This run uses the ASAP7 PDK with modified .lib files. The gates' delay, capacitance and power values were changed, so the results differ from those of the original ASAP7. The other PDK files (.lef, .gds, wire RC) are unchanged.

$ cat src/rtl/parking_pkg.sv
// Shared gate-state encoding, default timing constants and small helpers
// for the parking gate controller and its per-gate FSM.
package parking_pkg;

  localparam int SLOT_W = 5;
  localparam int TMO_W  = 8;
  localparam int DCNT_W = 4;

  localparam int DEF_MAXIMUM      = 5;
  localparam int DEF_MINIMUM      = 0;
  localparam int DEF_DEBOUNCE     = 4;
  localparam int DEF_OPEN_TIMEOUT = 20;

  localparam logic [1:0] IDLE    = 2'b00;
  localparam logic [1:0] OPEN    = 2'b01;
  localparam logic [1:0] PASSING = 2'b10;
  localparam logic [1:0] DONE    = 2'b11;

  typedef enum logic [1:0] {
    ST_IDLE    = IDLE,
    ST_OPEN    = OPEN,
    ST_PASSING = PASSING,
    ST_DONE    = DONE
  } gate_state_e;

  function automatic logic [TMO_W-1:0] sat_inc_tmo(input logic [TMO_W-1:0] v);
    if (v == {TMO_W{1'b1}}) begin
      return v;
    end else begin
      return v + 8'd1;
    end
  endfunction

  function automatic logic gate_is_open(input gate_state_e s);
    return (s == ST_OPEN) || (s == ST_PASSING);
  endfunction

endpackage

$ cat src/rtl/parking_gate_controller_gate_fsm.sv
// One barrier: debouncers for the request and pass sensors, the
// IDLE/OPEN/PASSING/DONE sequencer and the open-without-car timeout.
module gate_fsm
  import parking_pkg::*;
#(
  parameter int DEBOUNCE     = DEF_DEBOUNCE,
  parameter int OPEN_TIMEOUT = DEF_OPEN_TIMEOUT
) (
  input  logic clk,
  input  logic reset,
  input  logic req_raw,
  input  logic pass_raw,
  input  logic permit,
  output logic gate_open,
  output logic strobe
);

  localparam logic [DCNT_W-1:0] DB_LAST  = DCNT_W'(DEBOUNCE - 1);
  localparam logic [TMO_W-1:0]  TMO_LAST = TMO_W'(OPEN_TIMEOUT - 1);

  logic [1:0]             raw_s;
  logic [1:0]             deb_q, deb_d;
  logic [1:0][DCNT_W-1:0] dcnt_q, dcnt_d;
  gate_state_e            state_q, state_d;
  logic [TMO_W-1:0]       tmo_q, tmo_d;
  logic                   open_q, open_d;
  logic                   strobe_q, strobe_d;
  logic                   req_deb_s, pass_deb_s;

  assign raw_s      = {pass_raw, req_raw};
  assign req_deb_s  = deb_q[0];
  assign pass_deb_s = deb_q[1];

  // Debounce: a differing raw value is accepted only after DEBOUNCE straight mismatches.
  always_comb begin
    deb_d  = deb_q;
    dcnt_d = dcnt_q;
    for (int i = 0; i < 2; i++) begin
      if (raw_s[i] != deb_q[i]) begin
        if (dcnt_q[i] == DB_LAST) begin
          deb_d[i]  = raw_s[i];
          dcnt_d[i] = {DCNT_W{1'b0}};
        end else begin
          dcnt_d[i] = dcnt_q[i] + 4'd1;
        end
      end else begin
        dcnt_d[i] = {DCNT_W{1'b0}};
      end
    end
  end

  // Sequencer; permit is only consulted while idle so a slot change cannot abort a car.
  always_comb begin
    state_d = state_q;
    tmo_d   = tmo_q;
    case (state_q)
      ST_IDLE: begin
        tmo_d = {TMO_W{1'b0}};
        if (req_deb_s && permit) begin
          state_d = ST_OPEN;
        end else begin
          state_d = ST_IDLE;
        end
      end
      ST_OPEN: begin
        if (pass_deb_s) begin
          state_d = ST_PASSING;
          tmo_d   = {TMO_W{1'b0}};
        end else if (tmo_q == TMO_LAST) begin
          state_d = ST_IDLE;
          tmo_d   = {TMO_W{1'b0}};
        end else begin
          tmo_d = sat_inc_tmo(tmo_q);
        end
      end
      ST_PASSING: begin
        tmo_d = {TMO_W{1'b0}};
        if (!pass_deb_s) begin
          state_d = ST_DONE;
        end else begin
          state_d = ST_PASSING;
        end
      end
      ST_DONE: begin
        tmo_d   = {TMO_W{1'b0}};
        state_d = ST_IDLE;
      end
      default: begin
        tmo_d   = {TMO_W{1'b0}};
        state_d = ST_IDLE;
      end
    endcase
    // Outputs are decoded from the next state so the flops track the state exactly.
    open_d   = gate_is_open(state_d);
    strobe_d = (state_d == ST_DONE);
  end

  // State, debounce and output registers.
  always_ff @(posedge clk or posedge reset) begin
    if (reset) begin
      deb_q    <= 2'b00;
      dcnt_q   <= {2*DCNT_W{1'b0}};
      state_q  <= ST_IDLE;
      tmo_q    <= {TMO_W{1'b0}};
      open_q   <= 1'b0;
      strobe_q <= 1'b0;
    end else begin
      deb_q    <= deb_d;
      dcnt_q   <= dcnt_d;
      state_q  <= state_d;
      tmo_q    <= tmo_d;
      open_q   <= open_d;
      strobe_q <= strobe_d;
    end
  end

  assign gate_open = open_q;
  assign strobe    = strobe_q;

endmodule

$ cat src/rtl/parking_gate_controller.sv
// Parking lot entry/exit barrier controller: two independent gate
// sequencers plus the capacity permits and the registered full flag.
module parking_gate_controller
  import parking_pkg::*;
#(
  parameter int MAXIMUM      = DEF_MAXIMUM,
  parameter int MINIMUM      = DEF_MINIMUM,
  parameter int DEBOUNCE     = DEF_DEBOUNCE,
  parameter int OPEN_TIMEOUT = DEF_OPEN_TIMEOUT
) (
  input  logic              clk,
  input  logic              reset,
  input  logic              entry_req,
  input  logic              entry_pass,
  input  logic              exit_req,
  input  logic              exit_pass,
  input  logic [SLOT_W-1:0] slots,
  output logic              entry,
  output logic              exit,
  output logic              entry_open,
  output logic              exit_open,
  output logic              full
);

  localparam logic [SLOT_W-1:0] MAX_S = SLOT_W'(MAXIMUM);
  localparam logic [SLOT_W-1:0] MIN_S = SLOT_W'(MINIMUM);

  logic entry_permit_s;
  logic exit_permit_s;
  logic full_q, full_d;

  assign entry_permit_s = (slots > MIN_S);
  assign exit_permit_s  = (slots < MAX_S);

  // Full flag tracks slots with one cycle of latency.
  always_comb begin
    full_d = (slots == MIN_S);
  end

  // Full flag register.
  always_ff @(posedge clk or posedge reset) begin
    if (reset) begin
      full_q <= 1'b0;
    end else begin
      full_q <= full_d;
    end
  end

  assign full = full_q;

  gate_fsm #(
    .DEBOUNCE     (DEBOUNCE),
    .OPEN_TIMEOUT (OPEN_TIMEOUT)
  ) u_entry_gate (
    .clk       (clk),
    .reset     (reset),
    .req_raw   (entry_req),
    .pass_raw  (entry_pass),
    .permit    (entry_permit_s),
    .gate_open (entry_open),
    .strobe    (entry)
  );

  gate_fsm #(
    .DEBOUNCE     (DEBOUNCE),
    .OPEN_TIMEOUT (OPEN_TIMEOUT)
  ) u_exit_gate (
    .clk       (clk),
    .reset     (reset),
    .req_raw   (exit_req),
    .pass_raw  (exit_pass),
    .permit    (exit_permit_s),
    .gate_open (exit_open),
    .strobe    (exit)
  );

endmodule

$ cat config.mk
export PLATFORM = asap7
export DESIGN_NAME = parking_gate_controller
export DESIGN_NICKNAME = d
export VERILOG_FILES = /design/src/rtl/parking_pkg.sv /design/src/rtl/parking_gate_controller_gate_fsm.sv /design/src/rtl/parking_gate_controller.sv
export SDC_FILE = /design/constraint.sdc
export NUM_CORES = 1
export LEC_CHECK = 0
export BC_NLDM_LIB_FILES = /design/modified/asap7sc7p5t_AO_RVT_FF_nldm_211120.lib /design/modified/asap7sc7p5t_INVBUF_RVT_FF_nldm_220122.lib /design/modified/asap7sc7p5t_OA_RVT_FF_nldm_211120.lib /design/modified/asap7sc7p5t_SIMPLE_RVT_FF_nldm_211120.lib /design/modified/asap7sc7p5t_SEQ_RVT_FF_nldm_220123.lib
export BUFFER_PORTS_ARGS = -buffer_cell BUFx2_ASAP7_75t_R
export CORE_ASPECT_RATIO = 0.7
export CORE_MARGIN = 1
export CORE_UTILIZATION = 54
export CORNER = BC
export DETAILED_ROUTE_END_ITERATION = 16
export PLACE_DENSITY = 0.78
export RECOVER_POWER = 100
export SLEW_MARGIN = 40
export SYNTH_ARGS = -nofsm -noshare
export SYNTH_HDL_FRONTEND = slang
export SYNTH_SLANG_ARGS = --single-unit
$ cat constraint.sdc
# times in ps, capacitances in fF
create_clock -name clk -period 160 [get_ports clk]
set_input_delay 16 -clock clk [delete_from_list [all_inputs] [get_ports clk]]
set_output_delay 16 -clock clk [all_outputs]
set_load 2 [all_outputs]
$ cat asap7_excerpts/config.mk
# Some lines of asap7/config.mk
# A value set with ?= is a default, which the design's own settings replace.
export DONT_USE_CELLS          = *x1p*_ASAP7* *xp*_ASAP7*
export DONT_USE_CELLS          += SDF* ICG*
export IO_PLACER_H             ?= M4
export IO_PLACER_V             ?= M5
export PLACE_DENSITY ?= 0.60
export MIN_ROUTING_LAYER       ?= M2
export MIN_CLK_ROUTING_LAYER   ?= M4
export MAX_ROUTING_LAYER       ?= M7
$ cat asap7_excerpts/tech.lef
# Some lines of asap7/lef/asap7_tech_1x_201209.lef
LAYER M1
  TYPE ROUTING ;
  DIRECTION VERTICAL ;
  PITCH 0.036 ;
  WIDTH 0.018 ;
END M1
LAYER M2
  TYPE ROUTING ;
  DIRECTION HORIZONTAL ;
  WIDTH 0.018 ;
  PITCH 0.045 0.036 ;
END M2
LAYER M3
  TYPE ROUTING ;
  DIRECTION VERTICAL ;
  PITCH 0.036 ;
  WIDTH 0.018 ;
END M3
LAYER M4
  TYPE ROUTING ;
  DIRECTION HORIZONTAL ;
  PITCH 0.048 ;
  WIDTH 0.024 ;
END M4
LAYER M5
  TYPE ROUTING ;
  DIRECTION VERTICAL ;
  PITCH 0.048 ;
  WIDTH 0.024 ;
END M5
LAYER M6
  TYPE ROUTING ;
  DIRECTION HORIZONTAL ;
  PITCH 0.064 ;
  WIDTH 0.032 ;
END M6
LAYER M7
  TYPE ROUTING ;
  DIRECTION VERTICAL ;
  PITCH 0.064 ;
  WIDTH 0.032 ;
  TYPE ROUTING ;
  DIRECTION VERTICAL ;
END M7
# Some lines of asap7/lef/asap7sc7p5t_28_R_1x_220121a.lef
SITE asap7sc7p5t
  CLASS CORE ;
  SIZE 0.054 BY 0.270 ;
END asap7sc7p5t
$ cat asap7_excerpts/setRC.tcl
# Some lines of asap7/setRC.tcl
# Resistance in kohm and capacitance in fF, per um of wire. Final timing uses extracted values instead.
set_layer_rc -layer M2 -resistance 4.62311E-02 -capacitance 1.84542E-01
set_layer_rc -layer M3 -resistance 3.63251E-02 -capacitance 1.53955E-01
set_layer_rc -layer M4 -resistance 2.03083E-02 -capacitance 1.89434E-01
set_layer_rc -layer M5 -resistance 1.93005E-02 -capacitance 1.71593E-01
set_layer_rc -layer M6 -resistance 1.18619E-02 -capacitance 1.76146E-01
set_layer_rc -layer M7 -resistance 1.25311E-02 -capacitance 1.47030E-01
set_wire_rc -signal -resistance 3.23151E-02 -capacitance 1.73323E-01
set_wire_rc -clock -resistance 5.13971E-02 -capacitance 1.44549E-01
$ cat asap7_excerpts/modified/cells.lib
/* Modified .lib (not the original ASAP7 values) */
/* Excerpt of the modified library that the flow read. It holds, for a selection of cell families,
   the type with the most instances after synthesis (run 1). Some cells of the worst setup path
   after layout (run 1) are included. Delay tables are given for some arcs of that path, cut to the
   rows and columns near its slews and loads. Where several tables fit an arc's edges, the slowest
   sets its delay; tables that set no delay on this path are left out. Further tables are examples,
   with their first few index points only. Units and nominal conditions, the same in each file, are
   given once. Everything else is left out. */
/* /design/modified/asap7sc7p5t_AO_RVT_FF_nldm_211120.lib (modified) */
library (asap7sc7p5t_AO_RVT_FF_nldm_211120) {
  delay_model : table_lookup;
  capacitive_load_unit (1,ff);
  leakage_power_unit : "1pW";
  time_unit : "1ps";
  voltage_unit : "1V";
  nom_voltage : 0.77;
  lu_table_template (delay_template_7x7_x1) {
    variable_1 : input_net_transition;
    variable_2 : total_output_net_capacitance;
  }
  cell (AO21x1_ASAP7_75t_R) {
    area : 0.08748;
    leakage_power () {
      value : 89.3965;
    }
    pin (Y) {
      direction : output;
      function : "(A1 * A2) + (B)";
      max_capacitance : 46.08;
      timing () {
        related_pin : "A1";
        timing_sense : positive_unate;
        timing_type : combinational;
        cell_rise (delay_template_7x7_x1) {
          index_1 ("5, 10");
          index_2 ("0.72, 1.44, 2.88");
          values ( \
            "12.3055, 14.5756, 18.6417", \
            "13.1817, 15.4555, 19.5162" \
          );
        }
      }
    }
    pin (A1) {
      direction : input;
      capacitance : 0.483606;
      rise_capacitance : 0.483606;
      fall_capacitance : 0.477046;
    }
    pin (A2) {
      direction : input;
      capacitance : 0.494655;
      rise_capacitance : 0.494655;
      fall_capacitance : 0.494521;
    }
    pin (B) {
      direction : input;
      capacitance : 0.494881;
      rise_capacitance : 0.488918;
      fall_capacitance : 0.494881;
    }
  }
}
/* /design/modified/asap7sc7p5t_INVBUF_RVT_FF_nldm_220122.lib (modified) */
library (asap7sc7p5t_INVBUF_RVT_FF_nldm_211120) {
  lu_table_template (delay_template_7x7_x1) {
    variable_1 : input_net_transition;
    variable_2 : total_output_net_capacitance;
  }
  cell (BUFx2_ASAP7_75t_R) {
    area : 0.0729;
    leakage_power () {
      value : 86.9786;
    }
    pin (Y) {
      direction : output;
      function : "A";
      max_capacitance : 92.16;
      timing () {
        related_pin : "A";
        timing_sense : positive_unate;
        timing_type : combinational;
        cell_rise (delay_template_7x7_x1) {
          index_1 ("5, 10, 20");
          index_2 ("1.44, 2.88, 5.76");
          values ( \
            "12.1913, 14.3885, 18.2846", \
            "13.6562, 15.8478, 19.7462", \
            "16.2523, 18.4302, 22.3187" \
          );
        }
      }
    }
    pin (A) {
      direction : input;
      capacitance : 0.519338;
      rise_capacitance : 0.519338;
      fall_capacitance : 0.519035;
    }
  }
  cell (INVx1_ASAP7_75t_R) {
    area : 0.04374;
    leakage_power () {
      value : 48.272;
    }
    pin (Y) {
      direction : output;
      function : "!A";
      max_capacitance : 46.08;
      timing () {
        related_pin : "A";
        timing_sense : negative_unate;
        timing_type : combinational;
        cell_rise (delay_template_7x7_x1) {
          index_1 ("5, 10, 20");
          index_2 ("0.72, 1.44, 2.88");
          values ( \
            "4.11845, 5.68443, 8.75088", \
            "5.29046, 7.01793, 10.0706", \
            "6.94907, 9.24368, 12.8594" \
          );
        }
      }
    }
    pin (A) {
      direction : input;
      capacitance : 0.560647;
      rise_capacitance : 0.560616;
      fall_capacitance : 0.560647;
    }
  }
}
/* /design/modified/asap7sc7p5t_OA_RVT_FF_nldm_211120.lib (modified) */
library (asap7sc7p5t_OA_RVT_FF_nldm_211120) {
  lu_table_template (delay_template_7x7_x1) {
    variable_1 : input_net_transition;
    variable_2 : total_output_net_capacitance;
  }
  cell (OA211x2_ASAP7_75t_R) {
    area : 0.11664;
    pin (Y) {
      direction : output;
      function : "(A1 * B * C) + (A2 * B * C)";
      max_capacitance : 92.16;
      timing () {
        related_pin : "C";
        timing_sense : positive_unate;
        timing_type : combinational;
        when : "(A1 * A2 * B)";
        cell_fall (delay_template_7x7_x1) {
          index_1 ("10, 20, 40");
          index_2 ("1.44, 2.88");
          values ( \
            "32.1111, 35.3789", \
            "35.7855, 39.0588", \
            "43.7315, 47.0071" \
          );
        }
      }
    }
    pin (A1) {
      direction : input;
      capacitance : 0.524931;
      rise_capacitance : 0.52054;
      fall_capacitance : 0.524931;
    }
    pin (A2) {
      direction : input;
      capacitance : 0.553306;
      rise_capacitance : 0.552965;
      fall_capacitance : 0.553306;
    }
    pin (B) {
      direction : input;
      capacitance : 0.423906;
      rise_capacitance : 0.423906;
      fall_capacitance : 0.417382;
    }
    pin (C) {
      direction : input;
      capacitance : 0.433843;
      rise_capacitance : 0.433843;
      fall_capacitance : 0.425968;
    }
  }
  cell (OAI21x1_ASAP7_75t_R) {
    area : 0.11664;
    leakage_power () {
      value : 139.193;
    }
    pin (Y) {
      direction : output;
      function : "(!A1 * !A2) + (!B)";
      max_capacitance : 46.08;
      timing () {
        related_pin : "A2";
        timing_sense : negative_unate;
        timing_type : combinational;
        cell_fall (delay_template_7x7_x1) {
          index_1 ("10, 20, 40");
          index_2 ("0.72, 1.44, 2.88");
          values ( \
            "7.88468, 9.65763, 12.9345", \
            "9.36943, 11.3727, 14.97", \
            "11.3886, 13.8632, 18.1201" \
          );
        }
      }
    }
    pin (A1) {
      direction : input;
      capacitance : 1.20203;
      rise_capacitance : 1.20203;
      fall_capacitance : 1.18817;
    }
    pin (A2) {
      direction : input;
      capacitance : 1.04655;
      rise_capacitance : 1.04528;
      fall_capacitance : 1.04655;
    }
    pin (B) {
      direction : input;
      capacitance : 1.33752;
      rise_capacitance : 1.33692;
      fall_capacitance : 1.33752;
    }
  }
}
/* /design/modified/asap7sc7p5t_SIMPLE_RVT_FF_nldm_211120.lib (modified) */
library (asap7sc7p5t_SIMPLE_RVT_FF_nldm_250407) {
  lu_table_template (delay_template_7x7) {
    variable_1 : input_net_transition;
    variable_2 : total_output_net_capacitance;
  }
  power_lut_template (power_template_7x7) {
    variable_1 : input_transition_time;
    variable_2 : total_output_net_capacitance;
  }
  cell (AND3x1_ASAP7_75t_R) {
    area : 0.08748;
    cell_leakage_power : 55.4548;
    leakage_power () {
      value : 55.4548;
    }
    pin (Y) {
      direction : output;
      function : "(A * B * C)";
      max_capacitance : 46.08;
      timing () {
        related_pin : "C";
        timing_sense : positive_unate;
        timing_type : combinational;
        cell_rise (delay_template_7x7) {
          index_1 ("5, 10, 20, 40");
          index_2 ("2.88, 5.76, 11.52, 23.04");
          values ( \
            "15.2406, 20.2801, 29.8841, 48.9092", \
            "15.6611, 20.6958, 30.3107, 49.3387", \
            "16.4293, 21.4733, 31.0862, 50.1195", \
            "17.6111, 22.733, 32.391, 51.4192" \
          );
        }
      }
      internal_power () {
        related_pin : "C";
        rise_power (power_template_7x7) {
          index_1 ("5, 10");
          index_2 ("0.72, 1.44, 2.88");
          values ( \
            "0.727871, 0.747638, 0.77149", \
            "0.706408, 0.725962, 0.749889" \
          );
        }
      }
    }
    pin (A) {
      direction : input;
      capacitance : 0.672922;
      rise_capacitance : 0.671995;
      fall_capacitance : 0.672922;
    }
    pin (B) {
      direction : input;
      capacitance : 0.63082;
      rise_capacitance : 0.63082;
      fall_capacitance : 0.619314;
    }
    pin (C) {
      direction : input;
      capacitance : 0.66478;
      rise_capacitance : 0.66478;
      fall_capacitance : 0.652482;
    }
  }
  cell (NAND2x1_ASAP7_75t_R) {
    area : 0.08748;
    cell_leakage_power : 54.0369;
    leakage_power () {
      value : 54.0369;
    }
    pin (Y) {
      direction : output;
      function : "(!A) + (!B)";
      max_capacitance : 46.08;
      timing () {
        related_pin : "A";
        timing_sense : negative_unate;
        timing_type : combinational;
        cell_rise (delay_template_7x7) {
          index_1 ("5, 10, 20");
          index_2 ("0.72, 1.44");
          values ( \
            "6.97945, 8.78148", \
            "8.45458, 10.2674", \
            "11.0649, 13.2218" \
          );
        }
      }
    }
    pin (A) {
      direction : input;
      capacitance : 1.17609;
      rise_capacitance : 1.17609;
      fall_capacitance : 1.13939;
    }
    pin (B) {
      direction : input;
      capacitance : 1.1778;
      rise_capacitance : 1.17604;
      fall_capacitance : 1.1778;
    }
  }
  cell (NOR2x1_ASAP7_75t_R) {
    area : 0.08748;
    cell_leakage_power : 59.176;
    leakage_power () {
      value : 59.176;
    }
    pin (Y) {
      direction : output;
      function : "(!A * !B)";
      max_capacitance : 46.08;
    }
    pin (A) {
      direction : input;
      capacitance : 1.00228;
      rise_capacitance : 0.96853;
      fall_capacitance : 1.00228;
    }
    pin (B) {
      direction : input;
      capacitance : 1.01585;
      rise_capacitance : 1.01585;
      fall_capacitance : 1.01405;
    }
  }
  cell (NOR3x1_ASAP7_75t_R) {
    area : 0.16038;
    pin (Y) {
      direction : output;
      function : "(!A * !B * !C)";
      max_capacitance : 46.08;
      timing () {
        related_pin : "C";
        timing_sense : negative_unate;
        timing_type : combinational;
        cell_rise (delay_template_7x7) {
          index_1 ("10, 20");
          index_2 ("1.44, 2.88, 5.76");
          values ( \
            "7.66733, 10.1401, 15.0251", \
            "8.78189, 11.3882, 16.2928" \
          );
        }
      }
    }
    pin (A) {
      direction : input;
      capacitance : 1.32041;
      rise_capacitance : 1.32041;
      fall_capacitance : 1.31608;
    }
    pin (B) {
      direction : input;
      capacitance : 1.28477;
      rise_capacitance : 1.23944;
      fall_capacitance : 1.28477;
    }
    pin (C) {
      direction : input;
      capacitance : 1.24862;
      rise_capacitance : 1.19836;
      fall_capacitance : 1.24862;
    }
  }
  cell (OR3x1_ASAP7_75t_R) {
    area : 0.08748;
    cell_leakage_power : 100.473;
    leakage_power () {
      value : 100.473;
    }
    pin (Y) {
      direction : output;
      function : "(A) + (B) + (C)";
      max_capacitance : 46.08;
    }
    pin (A) {
      direction : input;
      capacitance : 0.679843;
      rise_capacitance : 0.679843;
      fall_capacitance : 0.678566;
    }
    pin (B) {
      direction : input;
      capacitance : 0.637714;
      rise_capacitance : 0.625518;
      fall_capacitance : 0.637714;
    }
    pin (C) {
      direction : input;
      capacitance : 0.672119;
      rise_capacitance : 0.65849;
      fall_capacitance : 0.672119;
    }
  }
  cell (OR5x1_ASAP7_75t_R) {
    area : 0.11664;
    pin (Y) {
      direction : output;
      function : "(A) + (B) + (C) + (D) + (E)";
      max_capacitance : 46.08;
      timing () {
        related_pin : "E";
        timing_sense : positive_unate;
        timing_type : combinational;
        cell_fall (delay_template_7x7) {
          index_1 ("10, 20");
          index_2 ("0.72, 1.44, 2.88, 5.76");
          values ( \
            "26.8454, 29.4742, 33.7591, 40.8095", \
            "28.0526, 30.6834, 34.9623, 42.0022" \
          );
        }
      }
    }
    pin (A) {
      direction : input;
      capacitance : 0.590034;
      rise_capacitance : 0.590034;
      fall_capacitance : 0.588053;
    }
    pin (B) {
      direction : input;
      capacitance : 0.543377;
      rise_capacitance : 0.531527;
      fall_capacitance : 0.543377;
    }
    pin (C) {
      direction : input;
      capacitance : 0.541293;
      rise_capacitance : 0.528868;
      fall_capacitance : 0.541293;
    }
    pin (D) {
      direction : input;
      capacitance : 0.541715;
      rise_capacitance : 0.528325;
      fall_capacitance : 0.541715;
    }
    pin (E) {
      direction : input;
      capacitance : 0.584115;
      rise_capacitance : 0.569872;
      fall_capacitance : 0.584115;
    }
  }
  cell (TIEHIx1_ASAP7_75t_R) {
    area : 0.04374;
    cell_leakage_power : 0.648635;
    leakage_power () {
      value : 0.648635;
    }
    pin (H) {
      direction : output;
      function : "1";
    }
  }
  cell (XNOR2x2_ASAP7_75t_R) {
    area : 0.16038;
    cell_leakage_power : 162.083;
    leakage_power () {
      value : 162.083;
    }
    pin (Y) {
      direction : output;
      function : "(A * B) + (!A * !B)";
      max_capacitance : 92.16;
      timing () {
        related_pin : "A";
        timing_sense : non_unate;
        timing_type : combinational;
        cell_rise (delay_template_7x7) {
          index_1 ("5, 10");
          index_2 ("1.44, 2.88");
          values ( \
            "17.0029, 18.8622", \
            "17.9504, 19.8141" \
          );
        }
      }
      internal_power () {
        related_pin : "B";
        rise_power (power_template_7x7) {
          index_1 ("5, 10, 20");
          index_2 ("1.44, 2.88, 5.76");
          values ( \
            "1.58876, 1.61384, 1.63511", \
            "1.57358, 1.59716, 1.61974", \
            "1.56438, 1.58843, 1.61122" \
          );
        }
      }
    }
    pin (A) {
      direction : input;
      capacitance : 0.963194;
      rise_capacitance : 0.957489;
      fall_capacitance : 0.963194;
    }
    pin (B) {
      direction : input;
      capacitance : 0.902763;
      rise_capacitance : 0.902763;
      fall_capacitance : 0.817213;
    }
  }
}
/* /design/modified/asap7sc7p5t_SEQ_RVT_FF_nldm_220123.lib (modified) */
library (asap7sc7p5t_SEQ_RVT_FF_nldm_220123) {
  lu_table_template (delay_template_7x7) {
    variable_1 : input_net_transition;
    variable_2 : total_output_net_capacitance;
  }
  power_lut_template (passive_power_template_7x1) {
    variable_1 : input_transition_time;
  }
  cell (DFFASRHQNx1_ASAP7_75t_R) {
    area : 0.37908;
    leakage_power () {
      value : 169.697;
    }
    pin (QN) {
      direction : output;
      function : "IQN";
      max_capacitance : 46.08;
      timing () {
        related_pin : "CLK";
        timing_sense : non_unate;
        timing_type : rising_edge;
        cell_fall (delay_template_7x7) {
          index_1 ("10, 20, 40");
          index_2 ("0.72, 1.44, 2.88, 5.76");
          values ( \
            "33.8686, 37.3603, 42.9821, 51.5532", \
            "36.3626, 39.8488, 45.4782, 54.0497", \
            "40.0561, 43.5394, 49.1607, 57.7391" \
          );
        }
      }
    }
    pin (CLK) {
      direction : input;
      capacitance : 0.588688;
      rise_capacitance : 0.588688;
      fall_capacitance : 0.588461;
      internal_power () {
        when : "(!D * !RESETN * !SETN * !QN)";
        rise_power (passive_power_template_7x1) {
          index_1 ("5, 10");
          values ( \
            "0.47499, 0.468117" \
          );
        }
      }
    }
    pin (D) {
      direction : input;
      capacitance : 0.729412;
      rise_capacitance : 0.729412;
      fall_capacitance : 0.725998;
    }
    pin (RESETN) {
      direction : input;
      capacitance : 0.939404;
      rise_capacitance : 0.939404;
      fall_capacitance : 0.936355;
    }
    pin (SETN) {
      direction : input;
      capacitance : 1.36242;
      rise_capacitance : 1.35967;
      fall_capacitance : 1.36242;
    }
    ff (IQN,IQNN) {
      clear : "!SETN";
      clocked_on : "CLK";
      next_state : "!D";
      preset : "!RESETN";
    }
  }
}
(results with the modified .lib)
* Word level (Yosys, flattened, before mapping)
Index checks and enable logic that the tools add are counted.
Word-level totals: flip-flop bits (word level) 45, input port bits 11, output and inout bits 5, word-level logic and storage cells 90
Cells by class: $add $sub $neg 6, order comparisons 2, equality and inequality tests 26, muxes and demuxes 26, reductions and logical operators 13
Operators with widths (number):
- 8-bit 2-to-1 mux | 6
- 4-bit 2-to-1 mux | 8
- 8-bit one-hot mux with 2 select lines | 2
- 4-bit by 1-bit adder with 4-bit output (second input constant) | 4
- 8-bit by 1-bit adder with 8-bit output (second input constant) | 2
- 2-bit == test (second input constant) | 8
- 4-bit by 2-bit == test with 1-bit output (second input constant) | 4
- 8-bit by 5-bit == test with 1-bit output (second input constant) | 2
- 8-bit == test (second input constant) | 2
- 2-bit one-hot mux with 4 select lines | 2
- 2-bit by 1-bit == test with 1-bit output (second input constant) | 4
- 2-bit 2-to-1 mux | 4
- 4-bit by 2-bit != test with 1-bit output (second input constant) | 2
- 2-bit AND reduction | 4
- 3-bit OR reduction | 2
- 5-bit by 1-bit > comparator with 1-bit output (second input constant) | 1
- 5-bit zero test | 1
- 5-bit by 3-bit < comparator with 1-bit output (second input constant) | 1
- 2-bit zero test | 2
- 1-bit 2-to-1 mux | 4
- 1-bit != test | 4
- 1-bit logical AND | 2
- 1-bit logical OR | 2

* Logic depth before layout (Yosys ltp)
Gate-level depths: netlist (run 1).
word-level depth 6, mapped depth 6

* By module
From an unflattened synthesis (run 1), not the netlist that was laid out.
Second synthesis, totals: cell total of the unflattened synthesis 212, area, all modules 32.324 um^2
Modules (own cells, without submodules):
- gate_fsm | instances 2, cells an instance 102, area each 15.674 um^2, seq. area each 8.340 um^2
- parking_gate_controller | instances 1, cells an instance 8, area each 0.977 um^2, seq. area each 0.379 um^2

* Worst setup path after synthesis (run 1)
Ideal clock, no wire load.
path kind register to register, start register u_entry_gate.tmo_q[0], end register u_entry_gate.tmo_q[2], setup time 5.6 ps, arrival 154.6 ps, setup slack -0.1 ps, cell stages (with the launch flop) 7, cell sequence DFFASRHQNx1 > OR5x1 > NOR3x1 > AND3x1 > BUFx6f > OAI21x1 > OA211x2
On the way: word-level cells in the longest chain between the ends 5
Ends and longest elaborated chain:
- from (decl) | line parking_gate_controller_gate_fsm.sv:25 | logic [TMO_W-1:0] tmo_q, tmo_d;
- from (signal assigned) | line parking_gate_controller_gate_fsm.sv:104 | tmo_q <= {TMO_W{1'b0}};
- from (signal assigned) | line parking_gate_controller_gate_fsm.sv:111 | tmo_q <= tmo_d;
- 8-bit by 1-bit adder with 8-bit output | line parking_pkg.sv:30 | return v + 8'd1;
- 8-bit 2-to-1 mux | line parking_pkg.sv:27 | if (v == {TMO_W{1'b1}}) begin
- 8-bit 2-to-1 mux | line parking_gate_controller_gate_fsm.sv:69 | end else if (tmo_q == TMO_LAST) begin
- 8-bit 2-to-1 mux | line parking_gate_controller_gate_fsm.sv:66 | if (pass_deb_s) begin
- 8-bit one-hot mux with 2 select lines | line parking_gate_controller_gate_fsm.sv:56 | case (state_q)
Parallel ways exist; a longest one is shown, timed or not. The select of a mux whose other input is x is not followed. A chain may end at the register's enable or synchronous reset.

* Final worst setup path (run 1)
start register u_entry_gate.tmo_q[1], end register u_entry_gate.tmo_q[2]
The elaborated chain is that of the path after synthesis.

* The excerpt's cells in the synthesized netlist (run 1)
Instances and area:
- DFFASRHQNx1 | number 45, area 17.059 um^2
- INVx1 | number 34, area 1.487 um^2
- AND3x1 | number 19, area 1.662 um^2
- NOR2x1 | number 15, area 1.312 um^2
- XNOR2x2 | number 10, area 1.604 um^2
- OR3x1 | number 9, area 0.787 um^2
- OAI21x1 | number 8, area 0.933 um^2
- AO21x1 | number 7, area 0.612 um^2
- OA211x2 | number 5, area 0.583 um^2
- BUFx2 | number 4, area 0.292 um^2
- OR5x1 | number 3, area 0.350 um^2
- NOR3x1 | number 2, area 0.321 um^2
- NAND2x1 | number 2, area 0.175 um^2
- TIEHIx1 | number 1, area 0.044 um^2
- other types (12) | number 49, area 5.263 um^2
- total | number 213, area 32.484 um^2

* Worst setup path after layout (run 1), arc by arc
With extracted wires. A load is pins plus wire; the timer also models wire resistance, so a delay can differ from the table's value at that load.
Launch: path kind register to register, clock arrival at the launching flip-flop 38.5 ps
Arc by arc:
- DFFASRHQNx1 | arc CLK to QN, edges rise to fall, wire delay to the input 0.0 ps, input transition 30.7 ps, output load 1.94 fF, arc delay 43.7 ps, arrival at the output 82.2 ps
- OR5x1 | arc E to Y, edges fall to fall, wire delay to the input 0.1 ps, input transition 19.8 ps, output load 2.10 fF, arc delay 32.5 ps, arrival at the output 114.8 ps
- NOR3x1 | arc C to Y, edges fall to rise, wire delay to the input 0.3 ps, input transition 16.0 ps, output load 1.53 fF, arc delay 8.5 ps, arrival at the output 123.5 ps
- AND3x1 | arc C to Y, edges rise to rise, wire delay to the input 0.1 ps, input transition 13.2 ps, output load 8.59 fF, arc delay 25.4 ps, arrival at the output 149.0 ps
- OAI21x1 | arc A2 to Y, edges rise to fall, wire delay to the input 0.3 ps, input transition 35.8 ps, output load 0.56 fF, arc delay 10.4 ps, arrival at the output 159.7 ps
- OA211x2 | arc C to Y, edges fall to fall, wire delay to the input 0.1 ps, input transition 12.5 ps, output load 0.83 fF, arc delay 31.6 ps, arrival at the output 191.4 ps
At the end point: arrival 191.5 ps, required time 199.1 ps, setup slack 7.6 ps

(results with the modified .lib)
==> metrics.txt, run 1 <==
outcome=finished, final reports clean; HP Start=slots[0]; final hold vios=0; gpl congestion=between 0.5 and 0.6; Crit Path Max Fanout=10; antenna fix cells=0; core area=57.3 sq um; DRC violations left=0; Worst Hold Class=primary input to register; Die Ht=8.49 microns; CP Class=register to register; Slew Viols, Final=0; Post-Syn Area=32.5 sq um; Post-DP HPWL=370 microns; All-Layer GR Usage=7.02%; skew final=roughly 3.6 ps; Max-slew headroom=50.2%; share of layout cells above drive strength 1=33.0%; Initial Util=roughly 57%; TNS Setup=0 ps; vias per cell=5.96; Iteration-0 DRC Markers=43; vias in the first global route=1,952; CTS Buf Count=5; CP endpoint kind=register; Area Overhead vs Synth=20.3%; max-cap viol count=0; Synth Instances=213; RSZ-0062 raised after global routing=false; first-pass GRT wire length=843 microns; PwrDens=41,000 nW/um^2; drt wl/cell=1.44 microns; Mapped Avg Cell Area=0.153 sq um; Die Area=between 90 and 100 sq um; PortBufs=15; clk buf depth=2; yosys warns=1; CTS sink cnt=45; total gr overflow=0; Pleak=20.4 nW; FMAX=6.56 GHz; period utilization=95.2%; Die W=11.3 microns; largest net degree at the start of global routing=46; Netlist cell types=26; sequential fraction of the synthesis area=52.5%; Final Critical Period=152 ps; Synth top area share=52.5%; slowest cell delay on critical path=44 ps; CTS tree=done; Reg clk slew, reported paths=31 ps; Clock H-tree levels=2; # IOs=16; Worst Max-Slew Pin Slew=159 ps; antenna-violating nets left=0; DR pass1 iterations=4; fin nets=310; slowest CP cell=DFFASRHQNx1; Worst VDD drop=0.0163 V; total wire length=497 microns; critical path launch point type=register; count of final setup violators=0; Rows=23; Root Driver=BUFx2; Core Util, Final=68.1%; cell area after layout=between 30 and 40 sq um; worst flop-to-flop path startpoint=u_entry_gate.tmo_q[1]; Data arrival, critical path=192 ps; Resize count post-CTS=0; top cells by area, synth=DFFASRHQNx1, AND3x1, XNOR2x2; ordered cell list for the critical path=OR5x1 > NOR3x1 > AND3x1 > OAI21x1 > OA211x2; Placed Instance Area=37.7 sq um; Clock Latency Late Sink=39 ps; CP Data Required Time=199 ps; flops & latches, synth=45; area leader, netlist=DFFASRHQNx1; via count=2,061; CP Launch Point=u_entry_gate.tmo_q[1]
==> synth_stat cells <==
| library cell | number |
|---|---|
| OR5x1 | 3 |
| AND2x2 | 17 |
| OA211x2 | 5 |
| INVx1 | 34 |
| OR3x1 | 9 |
| OR3x4 | 1 |
| NOR3x1 | 2 |
| AO221x1 | 2 |
| BUFx6f | 1 |
| OA21x2 | 8 |
| XNOR2x2 | 10 |
| DFFASRHQNx1 | 45 |
| OAI21x1 | 8 |
| AND4x1 | 1 |
| OR4x2 | 1 |
| OR4x1 | 4 |
| XOR2x2 | 5 |
| BUFx2 | 4 |
| OR2x4 | 1 |
| AOI21x1 | 5 |
| AND3x1 | 19 |
| AO21x1 | 7 |
| TIEHIx1 | 1 |
| NOR2x1 | 15 |
| NAND2x1 | 2 |
| OR2x2 | 3 |
==> critical path, delay by kind of cell (launching register included) <==
family,cells,cell delay [ps]
AOI/OAI and AO/OA,2,42
DFF,1,44
and+or+nand+nor,3,66
==> report_power, final <==
part	internal (W)	total (W)	switching [W]
sequential	0.000618	0.000697	0.0000782
combinational	0.000391	0.000595	0.000204
clock	0.000162	0.000310	0.000148
==> layout make-up <==
class	count	area [sq um]
well taps	46	1.34
clock buffers	7	0.656
inverters	34	1.49
tie cells	45	1.97
fillers	332	18.3
multi-input cells	128	13.5
flip-flops and latches	45	17.1
clock inverters	1	0.0729
repair buffers	40	3.03
==> logic make-up (layout without fill, tap and decap cells) <==
group           Yosys count  in the layout  share of synthesized area [%]
simple gates             78             78                           22.3
flops                    45             45                           52.5
buf+inv                  39             82                           5.92
compound gates           35             35                           11.8
xor+xnor                 15             15                           7.41
other cells               1             45                          0.135
==> per-layer routing <==
layer | global-route usage (%) | up-vias | wire (microns)
M7 | 0 | - | 0
M3 | 13.5 | 97 | 237
M5 | 2.36 | 0 | 16
M4 | 2.18 | 15 | 41
M1 | - | 821 | -
M2 | 16.4 | 1128 | 201
M6 | 0 | 0 | 0
==> through the flow <==
step	worst slack (ps)	hold slack, ps	power, W	cells
2_1_floorplan	0.921	15.7	0.00123	257
3_3_place_gp	11.2	29.3	0.00130	327
3_5_place_dp	8.64	29.6	0.00131	327
4_1_cts	7.33	4.41	0.00161	346
5_1_grt	3.19	4.06	0.00164	346
6_report	7.63	4.86	0.00160	346
==> sequential cells by signal (all words and copies together), names as in the netlist <==
name and cells:
u_exit_gate.gate_open 1, u_exit_gate.strobe 1, u_exit_gate.dcnt_q 8, u_entry_gate.state_q 2
u_entry_gate.tmo_q 8, u_exit_gate.state_q 2, u_entry_gate.deb_q 2, u_entry_gate.dcnt_q 8
full 1, u_exit_gate.tmo_q 8, u_entry_gate.gate_open 1, u_exit_gate.deb_q 2
u_entry_gate.strobe 1
==> layout by cell type (no fill, tap or decap), types with 7 or more instances in the layout <==
cell type     n
OAI21x1       8
AND2x2       17
AO21x1        7
OA21x2        8
DFFASRHQNx1  45
AND3x1       19
NOR2x1       15
OR3x1         9
XNOR2x2      10
BUFx3         8
INVx1        34
BUFx2        37
TIEHIx1      45
==> path summary, 6_finish.rpt <==
| path | endpoint | slack (ps) | cells past startpoint |
|---|---|---|---|
| max in group asynchronous | u_exit_gate.tmo_q[6] | 94 | 4 |
| hold reg to reg | u_exit_gate.deb_q[1] | 41 | 3 |
| setup reg to reg | u_entry_gate.tmo_q[2] | 8 | 5 |
| hold / removal | full | 5 | 4 |
| min in group asynchronous | u_exit_gate.dcnt_q[3] | 29 | 4 |
| setup / recovery | u_entry_gate.tmo_q[2] | 8 | 5 |
==> what timing repair did <==
item | 4_1_cts | 5_1_grt
hold buffers | 11 | 0
hold endpoints to repair | 50 | 0
setup buffers | 0 | 0
Power figures use the tool's default switching activity.
==> run 2, diff against run 1 <==
HOLD_SLACK_MARGIN = 10.0   (was not set)
(results with the modified .lib)
==> metrics.txt, run 2 (same netlist as run 1, synthesis figures left out) <==
max-cap viol count=0 (unchanged); Worst Max-Slew Pin Slew=162 ps (+2.31 ps); DP Worst Slack=8.64 ps (unchanged); CP endpoint kind=register; count of final setup violators=0 (unchanged); outcome=finished, final reports clean; Die Area=95.7 sq um (unchanged); total gr overflow=0 (unchanged); via count=2,091 (+1.5%); PortBufs=15 (unchanged); Die W=11.3 microns (unchanged); Fillers=329 (-0.90%); total wire length=502 microns (+1.0%); fin nets=317 (+2.3%); CTS sink cnt=45 (unchanged); Pleak=20.8 nW (+1.7%); # IOs=16 (unchanged); CTS tree=done; Iteration-0 DRC Markers=44 (+2.3%); most frequent cells in the layout=DFFASRHQNx1, TIEHIx1, BUFx2, INVx1, AND3x1; area of the multi-input gates=13.5 sq um (unchanged); largest net degree at the start of global routing=46 (unchanged); Slew Viols, Final=0 (unchanged); DR pass1 iterations=4 (unchanged); share of layout cells above drive strength 1=34.5% (+1.5 points); DRC violations left=0 (unchanged); ordered cell list for the critical path=OR5x1 > NOR3x1 > AND3x1 > OAI21x1 > OA211x2; Reg clk slew, reported paths=31 ps (about the same); drt wl/cell=1.42 microns (-1.0%); CTS Buf Count=5 (unchanged); Placed Instance Area=37.7 sq um (unchanged); All-Layer GR Usage=7.07% (+0.046 points); cell area after layout=39.6 sq um (+1.3%); WP buf/inv=0 (unchanged); Root Driver=BUFx2; period utilization=95.3% (about the same); critical path launch point type=register; Initial Util=56.6% (unchanged); antenna fix cells=0 (unchanged); antenna-violating nets left=0 (unchanged); Data arrival, critical path=192 ps (about the same); vias in the first global route=1,982 (+1.5%); Crit Path Max Fanout=10 (unchanged); core area=57.3 sq um (unchanged); clk buf depth=2 (unchanged); final hold vios=0 (unchanged); TNS Setup=0 ps (unchanged); Worst Hold Class=primary input to register; RSZ-0062 raised after global routing=false; Worst VDD drop=0.0163 V (+0.16%); vias per cell=5.92 (-0.56%); gpl congestion=0.539 (unchanged); first-pass GRT wire length=849 microns (+0.71%); fin worst setup slack=7.56 ps (-0.0687 ps); Final Critical Period=152 ps (+0.0687 ps); Clock Latency Late Sink=39 ps (about the same); slowest cell delay on critical path=44 ps (about the same); skew final=3.58 ps (-0.0173 ps); Rows=23 (unchanged); Clock H-tree levels=2 (unchanged); PwrDens=40,600 nW/um^2 (-0.95%); slowest CP cell=DFFASRHQNx1; Post-CTS Setup Inserts=0 (unchanged); Reg area=17.1 sq um (unchanged); CP Class=register to register; FMAX=6.56 GHz (about the same); Area Overhead vs Synth=21.9%; Top Family by Delay on Critical Path=simple AND/OR/NAND/NOR gates; Post-DP HPWL=370 microns (unchanged); CP Data Required Time=199 ps (about the same); Die Ht=8.49 microns (unchanged); Max-slew headroom=49.5% (-0.72 points)
[run 2: changes by cell type in the layout (fill, tap and decap cells not counted)]
cell / delta
BUFx2: +7
[run 2: what timing repair did]
action | CTS | global route
resized for setup | 0 | 0
endpoints found under the hold margin | 66 | 0
hold buffers | 18 | 0
[run 2: path summary, 6_finish.rpt]
kind / startpoint / to / slack (ps) / cells after the start
worst max-delay path: u_entry_gate.tmo_q[1] / u_entry_gate.tmo_q[2] / 8 / 5
min in group asynchronous: reset / u_exit_gate.dcnt_q[0] / 39 / 5
worst min-delay path: exit_req / u_exit_gate.dcnt_q[0] / 12 / 4
worst max register to register: u_entry_gate.tmo_q[1] / u_entry_gate.tmo_q[2] / 8 / 5
worst min register to register: u_exit_gate.dcnt_q[7] / u_exit_gate.deb_q[1] / 41 / 3
max in group asynchronous: reset / u_exit_gate.tmo_q[6] / 82 / 5
[run 2: routing by layer]
| metal | up-vias | wire length (microns) | global-route usage (%) |
|---|---|---|---|
| M1 | 835 | - | - |
| M5 | 0 | 16 | 2.36 |
| M6 | 0 | 0 | 0 |
| M4 | 15 | 41 | 2.18 |
| M7 | - | 0 | 0 |
| M2 | 1139 | 203 | 16.5 |
| M3 | 102 | 240 | 13.7 |
[run 2: where the power goes]
group / leakage [nW] / internal, W / switching, W
registers: 4.24 / 0.000618 / 0.0000783
clock network: 0.551 / 0.000162 / 0.000147
logic: 16.0 / 0.000397 / 0.000205
total: 20.8 / 0.00118 / 0.000430
[run 2: through the flow]
stage | power (W) | util [%] | hold WS [ps] | std cells
3_3_place_gp | 0.00130 | 65.7 | 29.3 | 327
4_1_cts | 0.00162 | 69.3 | 11.3 | 353
5_1_grt | 0.00165 | 69.0 | 11.0 | 353
3_5_place_dp | 0.00131 | 65.7 | 29.6 | 327
6_report | 0.00161 | 69.0 | 12.2 | 353
2_1_floorplan | 0.00123 | - | 15.7 | 257
[run 2: worst reg2reg max path: cells and delay by family, from the launching register on]
family | cells | stage delay (ps)
flops | 1 | 44
simple gates | 3 | 67
compound gates | 2 | 42
[run 2: layout make-up]
class,instances,share of cell area [%]
Clock buffer,7,1.66
Clock inverter,1,0.184
Inverter,34,3.76
Multi-Input combinational cell,128,34.0
Sequential cell,45,43.1
Tap cell,46,3.39
Tie cell,45,4.97
Timing Repair Buffer,47,8.95
==> run 3, diff against run 2 <==
CELL_PAD_IN_SITES_DETAIL_PLACEMENT = 0   (was not set)
CELL_PAD_IN_SITES_GLOBAL_PLACEMENT = 1   (was not set)
CORE_UTILIZATION = 45   (was 54)
PLACE_DENSITY = 0.79   (was 0.78)
(results with the modified .lib)
==> metrics.txt, run 3 (same netlist as run 1, synthesis figures left out) <==
outcome=finished, final reports clean; DR pass1 iterations=3 (-1); TNS Setup=0 ps (unchanged); Root Driver=BUFx2; final hold vios=0 (unchanged); fin nets=321 (+1.3%); gpl congestion=0.544 (+0.85%); Clock Latency Late Sink=40 ps (+2 ps); Fillers=402 (+22%); Worst VDD drop=0.0112 V (-31%); Clock H-tree levels=2 (unchanged); All-Layer GR Usage=6.03% (-1.0 points); Die W=12.2 microns (+7.9%); placed cell count=333 (+1.8%); Initial Util=45.8% (-11 points); first-pass GRT wire length=860 microns (+1.3%); antenna fix cells=0 (unchanged); Final Total Pwr=0.00161 W (about the same); Die Ht=9.11 microns (+7.3%); Max-slew headroom=48.6% (-0.89 points); CP Data Required Time=196 ps (-3 ps); Final Critical Period=155 ps (+2.79 ps); period utilization=97.0% (+1.7 points); critical path launch point type=register; Rows=26 (+13%); Crit Path Max Fanout=8 (-2); Slew Viols, Final=0 (unchanged); Post-DP HPWL=363 microns (-1.7%); Iteration-0 DRC Markers=59 (+34%); # IOs=16 (unchanged); CTS Buf Count=5 (unchanged); vias per cell=5.79 (-2.2%); Non-Filler Instances=363 (+2.8%); ordered cell list for the critical path=OR2x4 > OR3x1 > OA21x2 > OA211x2; Data arrival, critical path=191 ps (about the same); CTS sink cnt=45 (unchanged); max-cap viol count=0 (unchanged); Placed Instance Area=37.9 sq um (+0.46%); RSZ-0062 raised after global routing=false; DRC violations left=0 (unchanged); slowest cell delay on critical path=50 ps (+6 ps); core area=70.9 sq um (+24%); most frequent cells in the layout=BUFx2, DFFASRHQNx1, TIEHIx1, INVx1, AND3x1; largest net degree at the start of global routing=46 (unchanged); via count=2,103 (+0.57%); CP endpoint kind=register; Die Area=111 sq um (+16%); clk buf depth=2 (unchanged); CP Class=register to register; vias in the first global route=1,926 (-2.8%); antenna-violating nets left=0 (unchanged); Area Overhead vs Synth=24.0%; slowest CP cell=DFFASRHQNx1; CTS tree=done; Pleak=21.1 nW (+1.6%); FMAX=6.44 GHz (-1.8%); Worst Hold Class=primary input to register; drt wl/cell=1.36 microns (-4.5%); Worst Max-Slew Pin Slew=165 ps (+2.84 ps); Core Util, Final=56.8% (-12 points); cell area after layout=40.3 sq um (+1.8%); PortBufs=15 (unchanged); PwrDens=39,900 nW/um^2 (-1.7%); count of final setup violators=0 (unchanged); total wire length=493 microns (-1.8%); total gr overflow=0 (unchanged); skew final=4.78 ps (+1.20 ps); share of layout cells above drive strength 1=35.7% (+1.2 points); Reg clk slew, reported paths=35 ps (+4 ps)
run 3: what timing repair did:
action                                  in CTS  in global routing
setup buffers                                0                  1
pin swaps                                    0                  1
hold buffers                                19                  2
gates resized for setup                      1                  0
hold endpoints to repair                    66                  2
endpoints found under the setup margin       1                  2
gates cloned                                 0                  0
run 3: metrics by stage:
step,hold slack (ps),worst slack [ps]
global route,10.6,0.298
CTS,10.3,3.34
finish,11.4,4.77
floorplan,15.7,0.921
global placement,29.1,4.85
detailed placement,29.7,2.68
run 3: layout make-up:
type	instances	area [sq um]	area share (%)
clock buffers	6	0.510	1.27
clock inverters	2	0.394	0.977
inverters	34	1.49	3.69
multi-input cells	128	13.5	33.4
flip-flops and latches	45	17.1	42.3
well taps	52	1.52	3.76
tie cells	45	1.97	4.89
repair buffers	51	3.88	9.63
run 3: critical path: cells and delay by family (launching register included):
family	cells	cell delay, ps
flip-flops	1	50
AND/OR/NAND/NOR	2	42
AO/OA/AOI/OAI	2	59
run 3: path summary, 6_finish.rpt:
path | startpoint | endpoint | slack (ps) | cells past startpoint
max | u_entry_gate.tmo_q[0] | u_entry_gate.tmo_q[3] | 5 | 4
min | entry_pass | u_entry_gate.dcnt_q[4] | 11 | 4
max reg2reg | u_entry_gate.tmo_q[0] | u_entry_gate.tmo_q[3] | 5 | 4
min reg2reg | u_exit_gate.dcnt_q[7] | u_exit_gate.deb_q[1] | 42 | 3
max in group asynchronous | reset | u_exit_gate.tmo_q[3] | 82 | 5
min in group asynchronous | reset | u_entry_gate.dcnt_q[3] | 36 | 5
run 3: metal layers:
layer / wire length [microns] / share of wire [%] / global-route usage (%)
M7: 0 / 0 / 0
M6: 0 / 0 / 0
M5: 11 / 2.2 / 1.67
M4: 37 / 7.5 / 2.04
M3: 222 / 45 / 10.6
M2: 222 / 45 / 15.4
run 3: power by group:
group          total [W]  internal [W]  switching [W]
registers       0.000693      0.000618      0.0000746
clock network   0.000292      0.000131       0.000161
logic           0.000622      0.000409       0.000213
